--- config.mk ---
export PLATFORM = ihp-sg13g2
export DESIGN_NAME = ex_operand_stage_flat
export DESIGN_NICKNAME = d
export VERILOG_FILES = /design/src/rtl/ex_operand_stage_if.sv /design/src/rtl/ex_operand_stage.sv /design/src/flat_wrapper.sv
export SDC_FILE = /design/constraint.sdc
export NUM_CORES = 1
export LEC_CHECK = 0
export BUFFER_PORTS_ARGS = -buffer_cell sg13g2_buf_1
export CORE_ASPECT_RATIO = 1.4
export CORE_MARGIN = 20
export CORE_UTILIZATION = 51
export DETAILED_ROUTE_END_ITERATION = 16
export PLACE_DENSITY = 0.89
export SLEW_MARGIN = 10
export SYNTH_ARGS = -nofsm -noshare
export SYNTH_HDL_FRONTEND = slang
export SYNTH_SLANG_ARGS = --single-unit
export TNS_END_PERCENT = 10
--- constraint.sdc ---
create_clock -name clock -period 2 [get_ports clock]
set_clock_uncertainty 0.2 [all_clocks]
set_input_delay 0.4 -clock clock [delete_from_list [all_inputs] [get_ports clock]]
set_output_delay 0.4 -clock clock [all_outputs]
set_load 0.005 [all_outputs]
--- src/rtl/ex_operand_stage_if.sv ---
// ID/EX operand stage bus: decode fields, forwarding sources and ALU-facing outputs.
// Latency: n/a (signal bundle only).
// Backpressure: hold freezes the stage, stallOut asks fetch/decode to repeat.
// Ports: master = upstream driver (decode, forward sources, hold/flush), slave = the stage.
interface ex_operand_stage_if #(
    parameter int WIDTH = 32
);
    logic             hold;
    logic             flush;
    logic             idValid;
    logic [4:0]       idRs1;
    logic [4:0]       idRs2;
    logic [4:0]       idRd;
    logic [WIDTH-1:0] idRs1Data;
    logic [WIDTH-1:0] idRs2Data;
    logic [WIDTH-1:0] idImm;
    logic [WIDTH-1:0] idPc;
    logic [3:0]       idFunc;
    logic [2:0]       idAluOp;
    logic             idAluSrc;
    logic             idRegWrite;
    logic             idMemRead;
    logic             idMemWrite;
    logic             idBranch;
    logic             exMemRegWrite;
    logic [4:0]       exMemRd;
    logic [WIDTH-1:0] exMemResult;
    logic             memWbRegWrite;
    logic [4:0]       memWbRd;
    logic [WIDTH-1:0] memWbResult;
    logic [WIDTH-1:0] dataA;
    logic [WIDTH-1:0] dataB;
    logic [WIDTH-1:0] storeData;
    logic [3:0]       func;
    logic [2:0]       aluOp;
    logic             exValid;
    logic             exRegWrite;
    logic             exMemRead;
    logic             exMemWrite;
    logic             exBranch;
    logic [4:0]       exRd;
    logic [WIDTH-1:0] exPc;
    logic             stallOut;

    modport master (
        output hold, flush, idValid, idRs1, idRs2, idRd, idRs1Data, idRs2Data,
               idImm, idPc, idFunc, idAluOp, idAluSrc, idRegWrite, idMemRead,
               idMemWrite, idBranch, exMemRegWrite, exMemRd, exMemResult,
               memWbRegWrite, memWbRd, memWbResult,
        input  dataA, dataB, storeData, func, aluOp, exValid, exRegWrite,
               exMemRead, exMemWrite, exBranch, exRd, exPc, stallOut
    );

    modport slave (
        input  hold, flush, idValid, idRs1, idRs2, idRd, idRs1Data, idRs2Data,
               idImm, idPc, idFunc, idAluOp, idAluSrc, idRegWrite, idMemRead,
               idMemWrite, idBranch, exMemRegWrite, exMemRd, exMemResult,
               memWbRegWrite, memWbRd, memWbResult,
        output dataA, dataB, storeData, func, aluOp, exValid, exRegWrite,
               exMemRead, exMemWrite, exBranch, exRd, exPc, stallOut
    );
endinterface

--- src/rtl/ex_operand_stage.sv ---
// ID/EX pipeline register with operand forwarding and load-use bubble insertion.
// Latency: 1 cycle id* -> ex*; forwarding and stallOut are combinational.
// Backpressure: hold freezes the register (operands refreshed); stallOut stalls decode one cycle.
// Ports: clock, reset_n (async active-low), bus (ex_operand_stage_if.slave).
module ex_operand_stage #(
    parameter int WIDTH = 32
) (
    input  logic               clock,
    input  logic               reset_n,
    ex_operand_stage_if.slave  bus
);

    typedef struct packed {
        logic             valid;
        logic [4:0]       rs1;
        logic [4:0]       rs2;
        logic [4:0]       rd;
        logic [WIDTH-1:0] rs1_val;
        logic [WIDTH-1:0] rs2_val;
        logic [WIDTH-1:0] imm;
        logic [WIDTH-1:0] pc;
        logic [3:0]       func;
        logic [2:0]       alu_op;
        logic             alu_src;
        logic             reg_write;
        logic             mem_read;
        logic             mem_write;
        logic             branch;
    } stage_t;

    stage_t           stage_q;
    stage_t           stage_d;
    logic [WIDTH-1:0] fwd_rs1;
    logic [WIDTH-1:0] fwd_rs2;
    logic             stall;

    // EX/MEM beats MEM/WB because it carries the younger write; x0 is hardwired zero.
    function automatic logic [WIDTH-1:0] fwd_sel(
        input logic [4:0]       r,
        input logic [WIDTH-1:0] stored,
        input logic             em_we,
        input logic [4:0]       em_rd,
        input logic [WIDTH-1:0] em_res,
        input logic             mw_we,
        input logic [4:0]       mw_rd,
        input logic [WIDTH-1:0] mw_res
    );
        if (em_we && (em_rd != 5'd0) && (em_rd == r)) begin
            return em_res;
        end else if (mw_we && (mw_rd != 5'd0) && (mw_rd == r)) begin
            return mw_res;
        end
        return stored;
    endfunction

    always_comb begin
        fwd_rs1 = fwd_sel(stage_q.rs1, stage_q.rs1_val, bus.exMemRegWrite, bus.exMemRd,
                          bus.exMemResult, bus.memWbRegWrite, bus.memWbRd, bus.memWbResult);
        fwd_rs2 = fwd_sel(stage_q.rs2, stage_q.rs2_val, bus.exMemRegWrite, bus.exMemRd,
                          bus.exMemResult, bus.memWbRegWrite, bus.memWbRd, bus.memWbResult);
    end

    // rs2 is compared even when the decoded op has no rs2: a harmless extra stall.
    assign stall = stage_q.valid & stage_q.mem_read & (stage_q.rd != 5'd0) & bus.idValid &
                   ((stage_q.rd == bus.idRs1) | (stage_q.rd == bus.idRs2)) & ~bus.flush;

    always_comb begin
        stage_d = stage_q;
        if (bus.flush || (!bus.hold && stall)) begin
            stage_d.valid     = 1'b0;
            stage_d.reg_write = 1'b0;
            stage_d.mem_read  = 1'b0;
            stage_d.mem_write = 1'b0;
            stage_d.branch    = 1'b0;
        end else if (bus.hold) begin
            // Capture forwarded operands so a producer retiring during the hold is not lost.
            stage_d.rs1_val = fwd_rs1;
            stage_d.rs2_val = fwd_rs2;
        end else begin
            stage_d.valid     = bus.idValid;
            stage_d.rs1       = bus.idRs1;
            stage_d.rs2       = bus.idRs2;
            stage_d.rd        = bus.idRd;
            stage_d.rs1_val   = bus.idRs1Data;
            stage_d.rs2_val   = bus.idRs2Data;
            stage_d.imm       = bus.idImm;
            stage_d.pc        = bus.idPc;
            stage_d.func      = bus.idFunc;
            stage_d.alu_op    = bus.idAluOp;
            stage_d.alu_src   = bus.idAluSrc;
            stage_d.reg_write = bus.idRegWrite;
            stage_d.mem_read  = bus.idMemRead;
            stage_d.mem_write = bus.idMemWrite;
            stage_d.branch    = bus.idBranch;
        end
    end

    always_ff @(posedge clock or negedge reset_n) begin
        if (!reset_n) begin
            stage_q <= '0;
        end else begin
            stage_q <= stage_d;
        end
    end

    assign bus.dataA      = fwd_rs1;
    assign bus.storeData  = fwd_rs2;
    assign bus.dataB      = stage_q.alu_src ? stage_q.imm : fwd_rs2;
    assign bus.func       = stage_q.func;
    assign bus.aluOp      = stage_q.alu_op;
    assign bus.exValid    = stage_q.valid;
    assign bus.exRegWrite = stage_q.valid & stage_q.reg_write;
    assign bus.exMemRead  = stage_q.valid & stage_q.mem_read;
    assign bus.exMemWrite = stage_q.valid & stage_q.mem_write;
    assign bus.exBranch   = stage_q.valid & stage_q.branch;
    assign bus.exRd       = stage_q.rd;
    assign bus.exPc       = stage_q.pc;
    assign bus.stallOut   = stall;

endmodule

--- src/flat_wrapper.sv ---
// flat-port wrapper written by rule: the top's interface ports become plain ports
module ex_operand_stage_flat 
#(
    parameter int WIDTH = 32
)
  (clock, reset_n, bus_hold, bus_flush, bus_idValid, bus_idRs1, bus_idRs2, bus_idRd, bus_idRs1Data, bus_idRs2Data, bus_idImm, bus_idPc, bus_idFunc, bus_idAluOp, bus_idAluSrc, bus_idRegWrite, bus_idMemRead, bus_idMemWrite, bus_idBranch, bus_exMemRegWrite, bus_exMemRd, bus_exMemResult, bus_memWbRegWrite, bus_memWbRd, bus_memWbResult, bus_dataA, bus_dataB, bus_storeData, bus_func, bus_aluOp, bus_exValid, bus_exRegWrite, bus_exMemRead, bus_exMemWrite, bus_exBranch, bus_exRd, bus_exPc, bus_stallOut);
  ex_operand_stage_if #(.WIDTH(WIDTH)) bus_i ();
  input  logic clock;
  input  logic reset_n;
  input wire logic [$bits(bus_i.hold)-1:0] bus_hold;
  input wire logic [$bits(bus_i.flush)-1:0] bus_flush;
  input wire logic [$bits(bus_i.idValid)-1:0] bus_idValid;
  input wire logic [$bits(bus_i.idRs1)-1:0] bus_idRs1;
  input wire logic [$bits(bus_i.idRs2)-1:0] bus_idRs2;
  input wire logic [$bits(bus_i.idRd)-1:0] bus_idRd;
  input wire logic [$bits(bus_i.idRs1Data)-1:0] bus_idRs1Data;
  input wire logic [$bits(bus_i.idRs2Data)-1:0] bus_idRs2Data;
  input wire logic [$bits(bus_i.idImm)-1:0] bus_idImm;
  input wire logic [$bits(bus_i.idPc)-1:0] bus_idPc;
  input wire logic [$bits(bus_i.idFunc)-1:0] bus_idFunc;
  input wire logic [$bits(bus_i.idAluOp)-1:0] bus_idAluOp;
  input wire logic [$bits(bus_i.idAluSrc)-1:0] bus_idAluSrc;
  input wire logic [$bits(bus_i.idRegWrite)-1:0] bus_idRegWrite;
  input wire logic [$bits(bus_i.idMemRead)-1:0] bus_idMemRead;
  input wire logic [$bits(bus_i.idMemWrite)-1:0] bus_idMemWrite;
  input wire logic [$bits(bus_i.idBranch)-1:0] bus_idBranch;
  input wire logic [$bits(bus_i.exMemRegWrite)-1:0] bus_exMemRegWrite;
  input wire logic [$bits(bus_i.exMemRd)-1:0] bus_exMemRd;
  input wire logic [$bits(bus_i.exMemResult)-1:0] bus_exMemResult;
  input wire logic [$bits(bus_i.memWbRegWrite)-1:0] bus_memWbRegWrite;
  input wire logic [$bits(bus_i.memWbRd)-1:0] bus_memWbRd;
  input wire logic [$bits(bus_i.memWbResult)-1:0] bus_memWbResult;
  output wire logic [$bits(bus_i.dataA)-1:0] bus_dataA;
  output wire logic [$bits(bus_i.dataB)-1:0] bus_dataB;
  output wire logic [$bits(bus_i.storeData)-1:0] bus_storeData;
  output wire logic [$bits(bus_i.func)-1:0] bus_func;
  output wire logic [$bits(bus_i.aluOp)-1:0] bus_aluOp;
  output wire logic [$bits(bus_i.exValid)-1:0] bus_exValid;
  output wire logic [$bits(bus_i.exRegWrite)-1:0] bus_exRegWrite;
  output wire logic [$bits(bus_i.exMemRead)-1:0] bus_exMemRead;
  output wire logic [$bits(bus_i.exMemWrite)-1:0] bus_exMemWrite;
  output wire logic [$bits(bus_i.exBranch)-1:0] bus_exBranch;
  output wire logic [$bits(bus_i.exRd)-1:0] bus_exRd;
  output wire logic [$bits(bus_i.exPc)-1:0] bus_exPc;
  output wire logic [$bits(bus_i.stallOut)-1:0] bus_stallOut;
  assign bus_i.hold = bus_hold;
  assign bus_i.flush = bus_flush;
  assign bus_i.idValid = bus_idValid;
  assign bus_i.idRs1 = bus_idRs1;
  assign bus_i.idRs2 = bus_idRs2;
  assign bus_i.idRd = bus_idRd;
  assign bus_i.idRs1Data = bus_idRs1Data;
  assign bus_i.idRs2Data = bus_idRs2Data;
  assign bus_i.idImm = bus_idImm;
  assign bus_i.idPc = bus_idPc;
  assign bus_i.idFunc = bus_idFunc;
  assign bus_i.idAluOp = bus_idAluOp;
  assign bus_i.idAluSrc = bus_idAluSrc;
  assign bus_i.idRegWrite = bus_idRegWrite;
  assign bus_i.idMemRead = bus_idMemRead;
  assign bus_i.idMemWrite = bus_idMemWrite;
  assign bus_i.idBranch = bus_idBranch;
  assign bus_i.exMemRegWrite = bus_exMemRegWrite;
  assign bus_i.exMemRd = bus_exMemRd;
  assign bus_i.exMemResult = bus_exMemResult;
  assign bus_i.memWbRegWrite = bus_memWbRegWrite;
  assign bus_i.memWbRd = bus_memWbRd;
  assign bus_i.memWbResult = bus_memWbResult;
  assign bus_dataA = bus_i.dataA;
  assign bus_dataB = bus_i.dataB;
  assign bus_storeData = bus_i.storeData;
  assign bus_func = bus_i.func;
  assign bus_aluOp = bus_i.aluOp;
  assign bus_exValid = bus_i.exValid;
  assign bus_exRegWrite = bus_i.exRegWrite;
  assign bus_exMemRead = bus_i.exMemRead;
  assign bus_exMemWrite = bus_i.exMemWrite;
  assign bus_exBranch = bus_i.exBranch;
  assign bus_exRd = bus_i.exRd;
  assign bus_exPc = bus_i.exPc;
  assign bus_stallOut = bus_i.stallOut;
  ex_operand_stage #(.WIDTH(WIDTH)) u_core (.clock(clock), .reset_n(reset_n), .bus(bus_i));
endmodule
==> key figures, run 1 <==
Outcome
  – Outcome: complete, but fails checks
  – Violated checks: fanout limit, setup timing

Power
  – Clock Power Share: roughly a third
  – Net switching fraction of the power: ~22%
  – Max IR drop VDD: about 7.5 mV
  – Power share of the combinational group: between 10% and 20%
  – Pint: 0.008094 W
  – P per Cell Area: roughly 440 nW/um2
  – Pwr Total: 0.01040 W
  – Leak pwr: 737.6 nW
  – Register share of total power: 47.2%
  – Sw Pwr: 0.002307 W

Cells and area
  – Number of nets in the layout: roughly 1.9k
  – Most frequent cells in the layout: 508 x buf_1, 148 x dfrbpq_1, 136 x o21ai_1
  – Register Area: 7657 um2
  – Area delta synth->final: 41.81%
  – Antenna cells: 0
  – Share of post-route cells with drive strength above 1: 14.85%
  – Fin util: 74.45%
  – Fill cells: between 1k and 1.5k
  – Multi-input logic area: between 7000 and 8000 um2
  – Most common cell after layout, fill and taps aside: buf_1

STA
  – Max Slew Vio Count: 0
  – Setup ws final: -0.4347 ns
  – Tightest Pin Transition: 0.3319 ns
  – Crit share post-route: 121.7%
  – Total negative slack: -26.45 ns
  – Rel. slew slack: 86.76%
  – RSZ-0062 raised after global routing: yes
  – Peak Freq: 410.7 MHz
  – Setup Viol. Count Final: 97
  – Worst hold slack: 0.02458 ns
  – Fin. Hold Viols: 0
  – Max-fanout violation count: 1
  – Period minus WS final: 2.435 ns

Die
  – Die X: 192.3 um
  – Taps Inserted: 0
  – Site Rows: 55
  – Initial core utilization: 52.50%
  – Die Y: 253.2 um
  – Core area: around 32000 um2
  – Die ar.: 48680 um2
  – IO Count: 382

CTS
  – CTS buffer count: 49
  – Clk buf depth: 3
  – Clock transition at path regs: 0.03 ns
  – TritonCTS clock tree: built
  – H-Tree Level Count: 5
  – Later-pin clock latency in the skew report: 0.37 ns
  – TritonCTS Sinks: 156
  – Root Buffer: buf_8

Global routing
  – Grt Metal4 use: 2.528%
  – Tot GR Track Use: 14.41%
  – First-pass GRT wire length: 78.08 mm
  – GR Util Metal2: 36.90%
  – Gr ovfl total: 0
  – Vias in the first global route: 9931
  – GRT busiest layer: Metal2
  – Largest net degree at the start of global routing: 17
  – Initial antenna violation count: 0
  – Metal3 Usage GRT: approximately 20%

Critical path
  – CP Capture Point: bus_dataB[5]
  – Critical path arrival: 1.83 ns
  – CP startpoint kind: flop
  – FF-to-FF Start: u_core.stage_q[149]
  – R2r setup slk: between 0.1 and 0.15 ns
  – Worst Path Required: between 1 and 1.5 ns
  – RR Endpoint: u_core.stage_q[104]
  – Crit. Startpoint: u_core.stage_q[149]
  – Nature of the critical path endpoint: primary output
  – Top delay family on crit path: buffers and inverters
  – CP Max Fanout: 8
  – Critical-path cell list: or2_1, a221oi_1, nand2_2, buf_8, buf_1, buf_8, mux2_1, o21ai_1, buf_2, o21ai_1, buf_2
  – Max incr delay on CP: 0.21 ns
  – CP Buf/Inv Count: 5
  – Worst r2r path cells: 11
  – CP Depth: 11
  – Cell at the slowest stage of the critical path: dfrbpq_2
  – WS Path Type: flop to primary output

Drt
  – DR pass1 iterations: 5
  – First-iteration detailed-routing DRC count: 1076
  – DRT antenna net count: 0
  – Vias: between 10k and 15k
  – Drt via density: 6.476
  – WL/cell: 34.38 um
  – Routed wire length: 55.80 mm
  – DRC: 0

Place
  – Placer Congestion: 0.6131
  – PortBufs: around 380
  – Pre-CTS WS: -0.3676 ns
  – Post-DP HPWL: 43.67 mm

Min path
  – Tightest Hold Check Type: input port to flop

Logic synthesis
  – Synthesized Nets: 1247
  – Top cell type by total area after synthesis: dfrbpq_1
  – Cells after synthesis: approximately 1.0k
  – Yosys warns: 1
  – Syn Std Cell Area: 16560 um2
  – Yosys reg bits: 156
  – Post-Syn Area per Cell: roughly 16 um2
  – Post-synth cell types: 28
  – Largest cells by area after synthesis: dfrbpq_1 46%, mux2_1 13%, o21ai_1 7.5%
  – Ys flop type: dfrbpq_1
  – Post-synthesis sequential area ratio: between 40% and 50%
  – Synth top area share: 46.17%

Flow run
  – Max Cap Viol: 0
[synthesized netlist by cell type (6+ instances only)]
| master | n |
|---|---|
| dfrbpq_1 | 156 |
| o21ai_1 | 136 |
| mux2_1 | 122 |
| buf_1 | 105 |
| a22oi_1 | 75 |
| inv_1 | 74 |
| nand2_1 | 70 |
| and2_1 | 67 |
| a21oi_1 | 52 |
| a221oi_1 | 33 |
| nor2b_1 | 24 |
| xor2_1 | 20 |
| buf_2 | 19 |
| a21o_1 | 10 |
| nor2_1 | 8 |
| nor4_1 | 8 |
| nand2b_1 | 6 |
| xnor2_1 | 6 |
[area by class of cell]
type	count	share of cell area (%)
Multi-Input combinational cell	651	31.81
Sequential cell	156	32.61
Clock inverter	4	0.09274
Clock buffer	49	6.407
Inverter	74	1.777
Timing Repair Buffer	689	27.30
[registers in the layout, summed over array words and instances (netlist names)]
name                count
u_core.bus.exValid      1
u_core.bus.exPc        32
u_core.bus.func         4
u_core.bus.exRd         5
u_core.bus.aluOp        3
u_core.stage_q        111
[routing by layer]
metal | routed length, um | up-vias | part of all wire [%]
Metal5 | 55 | - | 0.099
Metal4 | 6563 | 8 | 12
Metal3 | 22000 | 840 | 39
Metal2 | 27180 | 4819 | 49
Metal1 | - | 4844 | -
[metrics by stage]
step | instance area (um2) | std cells
3_5_place_dp | 21020 | 1527
2_1_floorplan | 16560 | 1011
6_report | 23480 | 1623
3_3_place_gp | 21020 | 1527
5_1_grt | 23480 | 1623
4_1_cts | 22990 | 1598
[worst min path at each step]
stage	startpoint	to	slack (ns)	cells past startpoint
after floorplan	u_core.stage_q[83]	u_core.stage_q[83]	0.08	2
after detailed placement	u_core.stage_q[114]	u_core.stage_q[114]	0.10	2
after global placement	u_core.stage_q[137]	u_core.stage_q[137]	0.09	2
final	bus_idImm[4]	u_core.stage_q[48]	0.02	2
after CTS	bus_idBranch	u_core.stage_q[0]	0.0006	2
after global routing	bus_idPc[17]	u_core.bus.exPc[17]	0.001	2
[power by group through the flow]
stage,logic (W),registers [W],clock network [W]
final,0.00201,0.00491,0.00348
after global routing,0.00216,0.00494,0.00362
after CTS,0.00190,0.00490,0.00348
after detailed placement,0.00179,0.00491,0
after global placement,0.00172,0.00490,0
after floorplan,0.000902,0.00485,0
[cells by family after synthesis]
logic type | after synthesis | synth area share (%)
compound gates | 306 | 18.88
flops | 156 | 46.17
mux | 122 | 13.37
simple gates | 197 | 10.27
buf+inv | 204 | 9.032
xor+xnor | 26 | 2.280
[repair_timing]
| action | in CTS | in global routing |
|---|---|---|
| endpoints found under the hold margin | 3 | 15 |
| setup buffers | 15 | 10 |
| endpoints found under the setup margin | 101 | 101 |
| resized for setup | 72 | 47 |
| hold buffers | 3 | 15 |
| pin swaps | 15 | 19 |
(Power assumes the default switching activity.)
==> run 2, diff against run 1 <==
--- a/config.mk
+++ b/config.mk
@@ -11,6 +11,8 @@
 export CORE_UTILIZATION = 51
 export DETAILED_ROUTE_END_ITERATION = 16
 export PLACE_DENSITY = 0.89
+export SETUP_SLACK_MARGIN = 0.05
+export SKIP_LAST_GASP = 1
 export SLEW_MARGIN = 10
 export SYNTH_ARGS = -nofsm -noshare
 export SYNTH_HDL_FRONTEND = slang
==> key figures, run 2 (synthesized netlist as in run 1, its figures left out) <==
Outcome
  – Outcome: complete, but fails checks
  – Violated checks: fanout limit, setup timing

Cells and area
  – Max reg flops: 111 (unchanged)
  – Number of nets in the layout: 1864 (+0.38%)
  – Non-Filler Instances: 1630 (+0.43%)
  – Most frequent cells in the layout: 557 x buf_1, 155 x dfrbpq_1, 136 x o21ai_1
  – Antenna cells: 0 (unchanged)
  – Biggest register: u_core.stage_q
  – Area delta synth->final: 39.28%
  – Post-route cell area: 23060 um2 (-1.8%)
  – Share of post-route cells with drive strength above 1: 9.816% (-5.0 points)
  – Most common cell after layout, fill and taps aside: buf_1

Global routing
  – Largest net degree at the start of global routing: 17 (unchanged)
  – Gr ovfl total: 0 (unchanged)
  – Vias in the first global route: 9747 (-1.9%)
  – First-pass GRT wire length: 77.48 mm (-0.77%)
  – Tot GR Track Use: 14.32% (-0.084 points)
  – Initial antenna violation count: 0 (unchanged)

Die
  – Die ar.: 48680 um2 (unchanged)
  – Site Rows: 55 (unchanged)
  – Die Y: 253.2 um (unchanged)
  – Die X: 192.3 um (unchanged)
  – IO Count: 382 (unchanged)
  – Taps Inserted: 0 (unchanged)
  – Core area: 31530 um2 (unchanged)
  – Initial core utilization: 52.50% (unchanged)

CTS
  – H-Tree Level Count: 5 (unchanged)
  – TritonCTS clock tree: built
  – CTS buffer count: 49 (unchanged)
  – Later-pin clock latency in the skew report: 0.36 ns (about the same)
  – Clk buf depth: 3 (unchanged)
  – TritonCTS Sinks: 156 (unchanged)
  – Clock transition at path regs: 0.03 ns (about the same)
  – Root Buffer: buf_8

Place
  – PortBufs: 381 (unchanged)
  – Post-DP HPWL: 43.36 mm (-0.71%)
  – Pre-CTS WS: -0.3557 ns (+0.01198 ns)
  – Cell area after placement: 20710 um2 (-1.5%)
  – Cell total after placement: 1517 (-0.65%)
  – Placer Congestion: 0.5975 (-2.5%)

Drt
  – Wire length on Metal2: 28.15 mm (+3.6%)
  – First-iteration detailed-routing DRC count: 1166 (+8.4%)
  – DRT antenna net count: 0 (unchanged)
  – WL Metal4: 6.368 mm (-3.0%)
  – Vias: 10.63k (+1.1%)
  – Top Layer Used: Metal5
  – WL Metal3: 22.46 mm (+2.1%)
  – WL/cell: 34.98 um (+1.7%)
  – DRC: 0 (unchanged)
  – Routed wire length: 57.02 mm (+2.2%)
  – DR pass1 iterations: 5 (unchanged)
  – Drt via density: 6.521 (+0.69%)

Critical path
  – Cell at the slowest stage of the critical path: a221oi_1
  – RR Endpoint: u_core.stage_q[57]
  – FF-to-FF Start: u_core.bus.exRd[1]
  – Worst r2r path cells: 8 (-3)
  – Nature of the critical path endpoint: primary output
  – R2r setup slk: 0.13 ns (+0.02 ns)
  – Top delay family on crit path: buffers and inverters
  – CP startpoint kind: flop
  – CP Max Fanout: 5 (-3)
  – Max incr delay on CP: 0.22 ns (about the same)
  – Critical path arrival: 1.85 ns (+0.02 ns)
  – Worst Path Required: 1.40 ns (about the same)
  – CP Buf/Inv Count: 4 (-1)
  – Critical-path cell list: or2_1, a221oi_1, nand2_2, buf_8, buf_8, mux2_1, o21ai_1, buf_2, o21ai_1, buf_1
  – WS Path Type: flop to primary output

STA
  – Tightest Pin Transition: 0.2405 ns (-0.09141 ns)
  – Rel. slew slack: 90.41% (+3.6 points)
  – Max Slew Vio Count: 0 (unchanged)
  – Peak Freq: 407.4 MHz (-0.81%)
  – RSZ-0062 raised after global routing: yes
  – Crit share post-route: 122.7% (+0.99 points)
  – Setup Viol. Count Final: 97 (unchanged)
  – Setup ws final: -0.4545 ns (-0.01977 ns)
  – Period minus WS final: 2.454 ns (+0.01977 ns)
  – Max-fanout violation count: 1 (unchanged)
  – Total negative slack: -30.65 ns (-4.194 ns)
  – Fin. Hold Viols: 0 (unchanged)

Min path
  – End of the worst hold path: u_core.stage_q[53]
  – Tightest Hold Check Type: input port to flop
  – Worst hold stages: 2 (unchanged)
  – Min-delay src: bus_idImm[9]

Power
  – Leak pwr: 736.2 nW (-0.19%)
  – Pwr Total: 0.01033 W (-0.73%)
  – Max IR drop VDD: 24.59 mV (+230%)
  – P per Cell Area: 447.8 nW/um2 (+1.1%)

Flow run
  – Max Cap Viol: 0 (unchanged)
run 2: cell count changes in the layout (fill, tap and decap cells not counted), moves of 5 or more:
cell,before,now
buf_1,508,557
dlygate4sd3_1,18,34
buf_8,83,56
buf_4,8,13
buf_2,100,66
inv_2,8,1
dfrbpq_2,8,1
dfrbpq_1,148,155
inv_1,70,77
run 2: worst max-delay path by stage:
stage	from	to	slack, ns	cells past startpoint
floorplan	bus_memWbRd[3]	bus_dataB[21]	-0.02	8
global placement	bus_memWbRd[2]	bus_dataB[21]	-0.31	10
CTS	u_core.stage_q[149]	bus_dataB[0]	-0.43	10
global route	u_core.stage_q[149]	bus_dataB[0]	-0.53	10
finish	u_core.stage_q[149]	bus_dataB[0]	-0.45	10
detailed placement	bus_memWbRd[2]	bus_dataB[21]	-0.36	10
run 2: repair_timing:
item / in CTS / in global routing
pin swaps: 12 / 11
endpoints found under the hold margin: 6 / 28
gates resized for setup: 11 / 7
hold buffers: 6 / 28
endpoints found under the setup margin: 97 / 97
gates cloned: 0 / 0
setup buffers: 17 / 9
run 2: routing by layer:
layer | vias to the layer above | track usage, %
Metal5 | - | 0
Metal4 | 11 | 2.087
Metal3 | 809 | 20.09
Metal2 | 4947 | 37.07
Metal1 | 4862 | -
run 2: metrics by stage:
step                      utilization (%)  hold WS [ns]
final                               73.12       0.02451
after global routing                73.12      -0.01075
after CTS                           71.42     0.0009781
after detailed placement            65.68       0.09508
after global placement              65.68       0.09105
after floorplan                         -       0.07659
run 2: final cells by class:
cell class                      count  area [um2]
Sequential cell                   156        7644
Inverter                           74       404.6
Clock buffer                       49        1504
Fill cell                        1321        8475
Clock inverter                      4       21.77
Multi-Input combinational cell    651        7421
Timing Repair Buffer              696        6064
run 2: power by group:
part,switching (W),total [W],internal [W]
sequential,0.000191,0.00490,0.00471
combinational,0.000986,0.00190,0.000912
clock,0.00115,0.00352,0.00238
==> run 3, diff against run 2 <==
--- a/config.mk
+++ b/config.mk
@@ -5,12 +5,12 @@
 export SDC_FILE = /design/constraint.sdc
 export NUM_CORES = 1
 export LEC_CHECK = 0
-export BUFFER_PORTS_ARGS = -buffer_cell sg13g2_buf_1
 export CORE_ASPECT_RATIO = 1.4
 export CORE_MARGIN = 20
-export CORE_UTILIZATION = 51
+export CORE_UTILIZATION = 53
 export DETAILED_ROUTE_END_ITERATION = 16
-export PLACE_DENSITY = 0.89
+export DONT_BUFFER_PORTS = 1
+export PLACE_DENSITY = 0.78
 export SETUP_SLACK_MARGIN = 0.05
 export SKIP_LAST_GASP = 1
 export SLEW_MARGIN = 10
==> key figures, run 3 (synthesized netlist as in run 1, its figures left out) <==
Critical path
  – CP startpoint kind: flop
  – Max incr delay on CP: 0.21 ns (about the same)
  – WS Path Type: flop to primary output
  – CP Max Fanout: 8 (+3)
  – Most used cell, CP: buf_1
  – Nature of the critical path endpoint: primary output
  – Critical-path cell list: or2_1, a221oi_1, buf_1, buf_1, buf_1, buf_1, a21o_1, a22oi_1, mux2_1
  – Worst r2r path cells: 9 (+1)
  – Worst Path Required: 1.40 ns (about the same)
  – Cell at the slowest stage of the critical path: a221oi_1
  – Critical path arrival: 1.73 ns (-0.12 ns)

Power
  – Max IR drop VDD: 9.124 mV (-63%)
  – Leak pwr: 751.6 nW (+2.1%)
  – P per Cell Area: 459.9 nW/um2 (+2.7%)

Cells and area
  – Fill cells: 1284 (-2.8%)
  – Biggest register: u_core.stage_q
  – Antenna cells: 0 (unchanged)
  – Multi-input logic area: 7432 um2 (+0.15%)
  – Non-Filler Instances: 1309 (-20%)
  – Most frequent cells in the layout: 155 x buf_1, 153 x dfrbpq_1, 136 x o21ai_1
  – Area delta synth->final: 31.50%
  – Register Area: 7648 um2 (about the same)
  – Max reg flops: 111 (unchanged)
  – Post-route cell area: 21770 um2 (-5.6%)
  – Fin util: 71.68% (-1.4 points)
  – Share of post-route cells with drive strength above 1: 11.84% (+2.0 points)
  – Number of nets in the layout: 1543 (-17%)
  – Most common cell after layout, fill and taps aside: buf_1

Die
  – Site Rows: 54 (-1.8%)
  – Initial core utilization: 54.51% (+2.0 points)
  – IO Count: 382 (unchanged)
  – Die ar.: 47180 um2 (-3.1%)
  – Core area: 30370 um2 (-3.7%)
  – Die X: 189.4 um (-1.5%)
  – Taps Inserted: 0 (unchanged)
  – Die Y: 249.1 um (-1.6%)

Drt
  – Drt via density: 7.044 (+8.0%)
  – DRT antenna net count: 0 (unchanged)
  – Routed wire length: 52.49 mm (-7.9%)
  – DR pass1 iterations: 5 (unchanged)
  – First-iteration detailed-routing DRC count: 931 (-20%)
  – DRC: 0 (unchanged)
  – Vias: 9221 (-13%)
  – WL/cell: 40.10 um (+15%)

STA
  – Tightest Pin Transition: 0.3095 ns (+0.06900 ns)
  – Setup Viol. Count Final: 97 (unchanged)
  – Fin. Hold Viols: 33 (+33)
  – Max Slew Vio Count: 0 (unchanged)
  – Worst hold slack: -0.03418 ns (-0.05869 ns)
  – Rel. slew slack: 87.66% (-2.8 points)
  – Setup ws final: -0.3313 ns (+0.1232 ns)
  – Peak Freq: 428.9 MHz (+5.3%)
  – Max-fanout violation count: 1 (unchanged)
  – Crit share post-route: 116.6% (-6.2 points)
  – Period minus WS final: 2.331 ns (-0.1232 ns)
  – RSZ-0062 raised after global routing: yes

CTS
  – Root Buffer: buf_8
  – Clock transition at path regs: 0.03 ns (about the same)
  – TritonCTS clock tree: built
  – Later-pin clock latency in the skew report: 0.37 ns (about the same)
  – TritonCTS Sinks: 156 (unchanged)
  – CTS buffer count: 49 (unchanged)
  – H-Tree Level Count: 5 (unchanged)
  – Clk buf depth: 3 (unchanged)

Place
  – Cell area after placement: 17640 um2 (-15%)
  – Cell total after placement: 1106 (-27%)
  – Post-DP HPWL: 37.95 mm (-12%)
  – Pre-CTS WS: -0.2645 ns (+0.09118 ns)
  – Placer Congestion: 0.6109 (+2.2%)
  – PortBufs: 0 (-100%)

Global routing
  – Initial antenna violation count: 0 (unchanged)
  – Vias in the first global route: 9073 (-6.9%)
  – Gr ovfl total: 0 (unchanged)
  – Tot GR Track Use: 14.42% (+0.10 points)
  – First-pass GRT wire length: 74.74 mm (-3.5%)
  – Largest net degree at the start of global routing: 154 (+137)

Flow run
  – Max Cap Viol: 0 (unchanged)

Outcome
  – Violated checks: hold timing, fanout limit, setup timing
  – Outcome: complete, but fails checks

Min path
  – Tightest Hold Check Type: input port to asynchronous set/reset pin
==> run 3: routing by layer <==
metal | wire length, um | GRT usage, % | part of all wire (%)
Metal2 | 25370 | 36.46 | 48
Metal3 | 22890 | 21.97 | 44
Metal4 | 4185 | 1.071 | 8.0
Metal5 | 39 | 0 | 0.074
==> run 3: area by class of cell <==
type                       count  area share (%)
multi-input combinational    651           34.14
inverter                      74           1.858
clock buffer                  49           6.909
clock inverter                 4          0.1000
timing repair buffer         375           21.87
sequential                   156           35.13
==> run 3: per-stage QoR <==
stage	total power (W)	setup TNS, ns
after detailed placement	0.006268	-9.085
after CTS	0.009904	-22.73
final	0.01001	-23.93
after floorplan	0.005748	-0.3967
after global placement	0.006222	-6.060
after global routing	0.01031	-35.11
==> run 3: worst max-delay path, delay by kind of cell, from the launching register on <==
kind,cells,cell delay (ns)
buf+inv,4,0.44
mux,1,0.16
compound gates,3,0.46
simple gates,1,0.11
flops,1,0.20
==> run 3: report_power, final <==
group / total [W] / internal [W] / switching [W]
Clock: 0.00349 / 0.00238 / 0.00111
Combinational: 0.00159 / 0.000816 / 0.000776
Sequential: 0.00493 / 0.00472 / 0.000214
Total: 0.0100 / 0.00791 / 0.00210
==> run 3: worst paths after layout <==
kind	from	to	slack, ns
worst max-delay path	u_core.stage_q[149]	bus_dataB[16]	-0.33
worst min-delay path	reset_n	u_core.stage_q[127]	-0.03
worst max register to register	u_core.bus.exRd[2]	u_core.stage_q[147]	0.13
worst min register to register	u_core.stage_q[121]	u_core.stage_q[121]	0.10
max in group asynchronous	reset_n	u_core.stage_q[131]	1.18
min in group clock	bus_exMemResult[1]	u_core.stage_q[109]	0.02
==> run 3: what timing repair did <==
action,in CTS,in global routing
setup buffers,13,13
pin swaps,18,19
endpoints found under the hold margin,127,0
resized for setup,22,18
endpoints found under the setup margin,97,104
hold buffers,125,0
